--- config.mk ---
export PLATFORM = asap7
export DESIGN_NAME = upsample_2x2
export DESIGN_NICKNAME = d
export VERILOG_FILES = /design/src/rtl/upsample_2x2.sv
export SDC_FILE = /design/constraint.sdc
export NUM_CORES = 1
export LEC_CHECK = 0
export ABC_CLOCK_PERIOD_IN_PS = 318
export BUFFER_PORTS_ARGS = -buffer_cell BUFx2_ASAP7_75t_R
export CAP_MARGIN = 10
export CORE_ASPECT_RATIO = 0.9
export CORE_UTILIZATION = 61
export CORNER = BC
export DETAILED_ROUTE_END_ITERATION = 8
export PLACE_DENSITY = 0.84
export SETUP_SLACK_MARGIN = 20.0
export SKIP_LAST_GASP = 1
export SLEW_MARGIN = 40
export SYNTH_ARGS = -nofsm -noshare
export SYNTH_HDL_FRONTEND = slang
export SYNTH_SLANG_ARGS = --single-unit
--- constraint.sdc ---
# times in ps, capacitances in fF
create_clock -name clk -period 318 [get_ports clk]
set_input_delay 31.8 -clock clk [delete_from_list [all_inputs] [get_ports clk]]
set_output_delay 31.8 -clock clk [all_outputs]
set_load 3 [all_outputs]
--- src/rtl/upsample_2x2.sv ---
// 2x2 nearest-neighbour upsampler: each input row is emitted twice per pixel on
// a first output row (straight from input) and replayed from a line buffer on the second.
module upsample_2x2 #(
  parameter int DATA_WIDTH = 8,
  parameter int ROW_LEN    = 16
) (
  input  logic                  clk,
  input  logic                  rst,
  input  logic [DATA_WIDTH-1:0] in_data,
  input  logic                  in_valid,
  output logic                  in_ready,
  output logic [DATA_WIDTH-1:0] out_data,
  output logic                  out_valid,
  input  logic                  out_ready,
  output logic                  out_eol
);
  localparam int CW = (ROW_LEN > 1) ? $clog2(ROW_LEN) : 1;
  localparam logic [CW-1:0] LAST = CW'(ROW_LEN - 1);

  typedef enum logic { LOAD = 1'b0, REPLAY = 1'b1 } state_t;

  state_t                r_state, w_state_nxt;
  logic [CW-1:0]         r_col, w_col_nxt, w_col_inc, w_col_w;
  logic                  r_rep, w_rep_nxt;
  logic                  r_out_valid, w_out_valid_nxt;
  logic [DATA_WIDTH-1:0] r_out_data, w_out_data_nxt;
  logic [DATA_WIDTH-1:0] r_buf [ROW_LEN];
  logic                  w_last, w_in_acc, w_out_acc;

  assign w_last    = (r_col == LAST);
  assign w_col_inc = r_col + CW'(1);
  assign in_ready  = (r_state == LOAD) &&
                     (!r_out_valid || (out_ready && r_rep && !w_last));
  assign w_in_acc  = in_valid && in_ready;
  assign w_out_acc = r_out_valid && out_ready;
  // While a pixel is showing, a new one is only taken alongside the column advance.
  assign w_col_w   = r_out_valid ? w_col_inc : r_col;

  assign out_data  = r_out_data;
  assign out_valid = r_out_valid;
  assign out_eol   = r_out_valid && r_rep && w_last;

  always_comb begin
    w_state_nxt     = r_state;
    w_col_nxt       = r_col;
    w_rep_nxt       = r_rep;
    w_out_valid_nxt = r_out_valid;
    w_out_data_nxt  = r_out_data;
    case (r_state)
      LOAD: begin
        if (w_out_acc && !r_rep) begin
          w_rep_nxt = 1'b1;
        end else if (w_out_acc) begin
          w_rep_nxt = 1'b0;
          if (w_last) begin
            w_state_nxt     = REPLAY;
            w_col_nxt       = '0;
            w_out_data_nxt  = r_buf[0];
            w_out_valid_nxt = 1'b1;
          end else begin
            w_col_nxt       = w_col_inc;
            w_out_valid_nxt = w_in_acc;
            if (w_in_acc) w_out_data_nxt = in_data;
          end
        end else if (w_in_acc) begin
          w_out_valid_nxt = 1'b1;
          w_out_data_nxt  = in_data;
          w_rep_nxt       = 1'b0;
        end
      end
      REPLAY: begin
        if (w_out_acc && !r_rep) begin
          w_rep_nxt = 1'b1;
        end else if (w_out_acc) begin
          w_rep_nxt = 1'b0;
          if (w_last) begin
            w_state_nxt     = LOAD;
            w_col_nxt       = '0;
            w_out_valid_nxt = 1'b0;
          end else begin
            w_col_nxt      = w_col_inc;
            w_out_data_nxt = r_buf[w_col_inc];
          end
        end
      end
      default: w_state_nxt = LOAD;
    endcase
  end

  always_ff @(posedge clk) begin
    if (rst) begin
      r_state     <= LOAD;
      r_col       <= '0;
      r_rep       <= 1'b0;
      r_out_valid <= 1'b0;
      r_out_data  <= '0;
    end else begin
      r_state     <= w_state_nxt;
      r_col       <= w_col_nxt;
      r_rep       <= w_rep_nxt;
      r_out_valid <= w_out_valid_nxt;
      r_out_data  <= w_out_data_nxt;
    end
  end

  // Line buffer is never reset; every entry is rewritten before it is replayed.
  always_ff @(posedge clk) begin
    if (w_in_acc) r_buf[w_col_w] <= in_data;
  end
endmodule
# Yosys cells after proc, flatten, opt, wreduce, memory -nomap -nowiden
# Memory sizes are Yosys's and may differ from the RTL's.
# Cells that the tools add are included.
[classes]
addsub = 1
n_eq_ne = 9
muxes = 35
bitwise_logic = 2
n_reduce_logical = 16
[ops]
columns = ["operator", "count"]
rows = [
  ["$mux 8", 7],
  ["$mux 1", 20],
  ["$mux 4", 4],
  ["$pmux 8 s2", 1],
  ["$logic_and 1x1->1", 8],
  ["$ne 2x2->1 const B", 3],
  ["$pmux 1 s2", 3],
  ["$reduce_and 5->1", 1],
  ["$add 4x1->4 const B", 1],
  ["$eq 4x4->1 const B", 1],
  ["$ne 2x1->1 const B", 2],
  ["$ne 4x3->1 const B", 1],
  ["$reduce_and 2->1", 2],
  ["$reduce_and 4->1", 1],
  ["$logic_not 1->1", 3],
  ["$ne 3x1->1 const B", 1],
  ["$ne 3x3->1 const B", 1],
  ["$not 1->1", 2],
  ["$logic_or 1x1->1", 1],
]
[word_totals]
ff_bits = 15
ram_bits = 128
inputBits = 12
out_inout_bits = 11
word_cells = 69
mem_count = 1
[memory_table]
columns = ["name", "words", "width", "read_ports", "rd_ports_with_merged_regs", "wr", "line", "source"]
rows = [
  ["r_buf", 16, 8, 2, 0, 1, "27", "logic [DATA_WIDTH-1:0] r_buf [ROW_LEN];"],
]

# Depth between registers and ports, before layout
[depth]
depth_word = 11
ltp_mapped = 10

# Worst setup path after synthesis
# No wires, ideal clock.
[synth_path]
path_type = "register to register"
start = "register r_col[1]"
end = "register r_out_data[6], in the netlist out_data[6]"
setup_time_ps = 15.4
t_arrival_ps = 204.9
path_slack_ps = 97.7
stages_incl_launch_ff = 10
period_less_slack_ps = 220.3
path_cell_list = "DFFHQNx1 > BUFx3 > INVx1 > BUFx3 > BUFx4f > AO32x1 > OA211x2 > NOR2x1 > AO221x1 > AO32x1"
[synth_via]
elab_chain_len = 11
elab_cells_between_ends = 18
[synth_lines]
columns = ["element", "line", "source"]
rows = [
  ["from (decl)", "23", "logic [CW-1:0] r_col, w_col_nxt, w_col_inc, w_col_w;"],
  ["from (signal assigned)", "99", "r_col <= w_col_nxt;"],
  ["branches (longest 11 deep; another with $mem_v2 16x8)", "n/a", ""],
  ["to (signal assigned)", "102", "r_out_data <= w_out_data_nxt;"],
  ["to (decl)", "26", "logic [DATA_WIDTH-1:0] r_out_data, w_out_data_nxt;"],
]
# Several ways; the timed one is not identified. The select of a mux whose other input is x is not followed.
# A chain may end at the register's enable or synchronous reset.

# Worst setup path in the final report
[layout_path]
start = "register r_col[0]"
end = "memory r_buf[6][0]"
[layout_via]
elab_chain_len = 8
elab_cells_between_ends = 10
[layout_lines]
columns = ["element", "line", "source"]
rows = [
  ["$eq 4x4->1", "30", "assign w_last = (r_col == LAST);"],
  ["$logic_not 1->1", "33", "(!r_out_valid || (out_ready && r_rep && !w_last));"],
  ["$logic_and 1x1->1", "33", ""],
  ["$logic_or 1x1->1", "33", ""],
  ["$logic_and 1x1->1", "32", "assign in_ready = (r_state == LOAD) &&"],
  ["$logic_and 1x1->1", "34", "assign w_in_acc = in_valid && in_ready;"],
  ["$mux 1", "108", "if (w_in_acc) r_buf[w_col_w] <= in_data;"],
  ["$mux 1 (implied by the code)", "108", ""],
  ["to (decl)", "27", ""],
]
# Parallel ways exist; a longest one is shown, timed or not.

==> flow_metrics.py <==
metrics = {
    "global_routing": {
        "grt_pass1_wl_um": 3120,
        "overflow": 0,
        "grt_pass1_vias": 5970,
        "grt_max_degree": 46,
        "grt_use_total_pct": 11.2,
    },
    "yosys": {
        "synth_area_um2": 101,
        "synth_top_area_share_pct": 41.3,
        "synth-seq-cells": 143,
        "synth_nets": 772,
        "synthTopCellsByCount": "DFFHQNx1 (143), AO21x1 (90), NAND2x1 (83), OA21x2 (83), NOR2x1 (67)",
        "synthCells": 760,
        "ys_types": 36,
        "yosysTopAreaCell": "DFFHQNx1",
        "synth.avg_cell_area_um2": 0.133,
        "synth_most_common_cell": "DFFHQNx1",
        "synthTopCellsByArea": "DFFHQNx1 (41%), OA21x2 (8.4%), AO21x1 (7.8%), NAND2x1 (7.2%), NOR2x1 (5.8%)",
        "async_reset_ff_share_pct": 0,
        "ys.flop_type": "DFFHQNx1",
        "yosys_warnings": 1,
        "ys_seq_area_share_pct": 41.3,
    },
    "clock_tree": {
        "clk_path_buf_depth": 2,
        "htreeDepth": 4,
        "postCtsSetupRepairBufs": 0,
        "cts.sinks": 143,
        "hold_buffers": 3,
        "clock_latency_ps": 63,
        "path_clk_slew_ps": 12,
        "cts.repair.resized": 0,
        "cts_buffers": 17,
        "cts_tree": "done",
        "clockRootBuffer": "BUFx4",
    },
    "sta": {
        "layout_min_cycle_time_ps": 288,
        "setup_violations": 0,
        "timing.final.max_slew_violations": 0,
        "setup_tns_ps": 0,
        "rsz0062_at_grt": "false",
        "worst_hold_slack_ps": 5.84,
        "final_hold_viol_count": 0,
        "timing.final.crit_share_pct": 90.7,
        "worst_pin_slew_ps": 127,
        "skew_ps": 3.59,
        "maxSlewHeadroom_pct": 60.3,
        "fmax_ghz": 3.47,
    },
    "final_layout": {
        "final_nets": 760,
        "drive_above_1_share_pct": 30.8,
        "instances_no_fill": 848,
        "antenna_cells": 0,
        "syn2layout_area_growth_pct": 5.31,
        "postLayoutCoreUtil_pct": 66.4,
    },
    "worst_setup_path": {
        "endpoint_kind": "flip-flop",
        "cp-start-kind": "flip-flop",
        "path_max_fanout": 18,
        "cpMaxStageDelayCell": "DFFHQNx1",
        "path_cells": "INVx2 -> AND5x2 -> OA21x2 -> AND4x1 -> NOR2x1 -> AO21x1",
        "max_stage_delay_ps": 76,
        "cp.arrival_ps": 347,
        "required_ps": 377,
        "critical-path-top-delay-family": "simple AND/OR/NAND/NOR gates",
        "path_class": "reg2reg",
        "path_buf_inv": 1,
    },
    "placed_design": {
        "portBuffers": 22,
        "dp_hpwl_um": 1340,
        "gp_congestion": 0.562,
        "dp.cells": 814,
    },
    "route": {
        "first_pass_iters": 5,
        "via_per_inst": 8.06,
        "routed-via-count": 6833,
        "drtIter0Drc": 216,
        "drcViolationCount": 0,
        "wirelength_um": 1980,
        "wire_per_inst_um": 2.33,
        "final_antenna_net_count": 0,
    },
    "min_path": {
        "hp-class": "in2reg",
    },
    "power_and_ir_drop": {
        "powerDensity_nw_per_um2": 16000,
        "finalPower_mw": 1.71,
        "ir_drop_v": 0.00584,
        "p_leak_nw": 72.7,
    },
    "floorplan": {
        "dieArea_um2": 221,
        "num_rows": 44,
        "core_area_um2": 160,
        "dieHeight_um": 14.2,
        "io-pin-count": 23,
        "start_util_pct": 63.0,
        "die_w_um": 15.6,
    },
    "run": {
        "cap_viol_max_count": 0,
    },
    "status": {
        "status": "finished clean",
    },
}
## power by group
part / switching, mW / total, mW / internal (mW)
clock: 0.277 / 0.796 / 0.518
sequential: 0.0310 / 0.764 / 0.733
combinational: 0.0657 / 0.146 / 0.0800
## per-stage QoR
stage	worst slack, ps	instance area, um^2
after floorplan	97.7	101
after global placement	38.1	100
after detailed placement	32.7	100
after CTS	32.0	106
after global routing	20.1	106
final	29.6	106
## placed cells by master, fill, tap and decap left out, types with 16 or more instances in the layout
| master | synthesis | layout |
|---|---|---|
| OA211x2 | 27 | 27 |
| BUFx2 | 32 | 26 |
| INVx1 | 33 | 33 |
| OR3x1 | 24 | 24 |
| AO32x1 | 24 | 24 |
| OR2x2 | 21 | 21 |
| NAND2x1 | 83 | 83 |
| OA21x2 | 83 | 83 |
| AO21x1 | 90 | 90 |
| NOR2x1 | 67 | 67 |
| BUFx10 | 0 | 16 |
| DFFHQNx1 | 143 | 142 |
## final cells by class
type                            count  area [um^2]
Sequential cell                   143         41.7
Fill cell                         744         53.9
Tap cell                           88         2.57
Multi-Input combinational cell    515         51.7
Timing Repair Buffer               36         2.78
Clock inverter                      3        0.292
Clock buffer                       28         5.83
Inverter                           35         1.56
## final timing paths
kind,slack [ps],cells after the start,from,end
worst min register to register,36,1,r_buf[15][5]$_DFFE_PP_,r_buf[15][5]$_DFFE_PP_
worst max-delay path,30,6,r_col[0]$_SDFFE_PP0P_,r_buf[6][0]$_DFFE_PP_
worst min-delay path,6,2,in_data[0],r_buf[12][0]$_DFFE_PP_
worst max register to register,30,6,r_col[0]$_SDFFE_PP0P_,r_buf[6][0]$_DFFE_PP_
## routing by layer
layer | vias up | track usage [%] | wire length (um)
M1 | 2612 | - | -
M7 | - | 0 | 0
M2 | 3666 | 26.9 | 746
M6 | 0 | 0 | 0
M3 | 516 | 21.3 | 922
M5 | 0 | 2.66 | 36
M4 | 39 | 3.73 | 271
## cell families (layout without fill, tap and decap cells)
| kind of cell | after synthesis | in the layout | synth area share [%] |
|---|---|---|---|
| flops | 143 | 143 | 41.3 |
| buf+inv | 102 | 102 | 7.60 |
| simple gates | 235 | 235 | 21.1 |
| xor+xnor | 3 | 3 | 0.476 |
| compound gates | 277 | 277 | 29.6 |
## flip-flops by register name, indices dropped and copies added (netlist names)
name	flops
out_data	8
out_valid	1
r_buf	128
r_col	4
r_rep	1
r_state	1
Note: power is estimated with default switching activity, not from simulation.
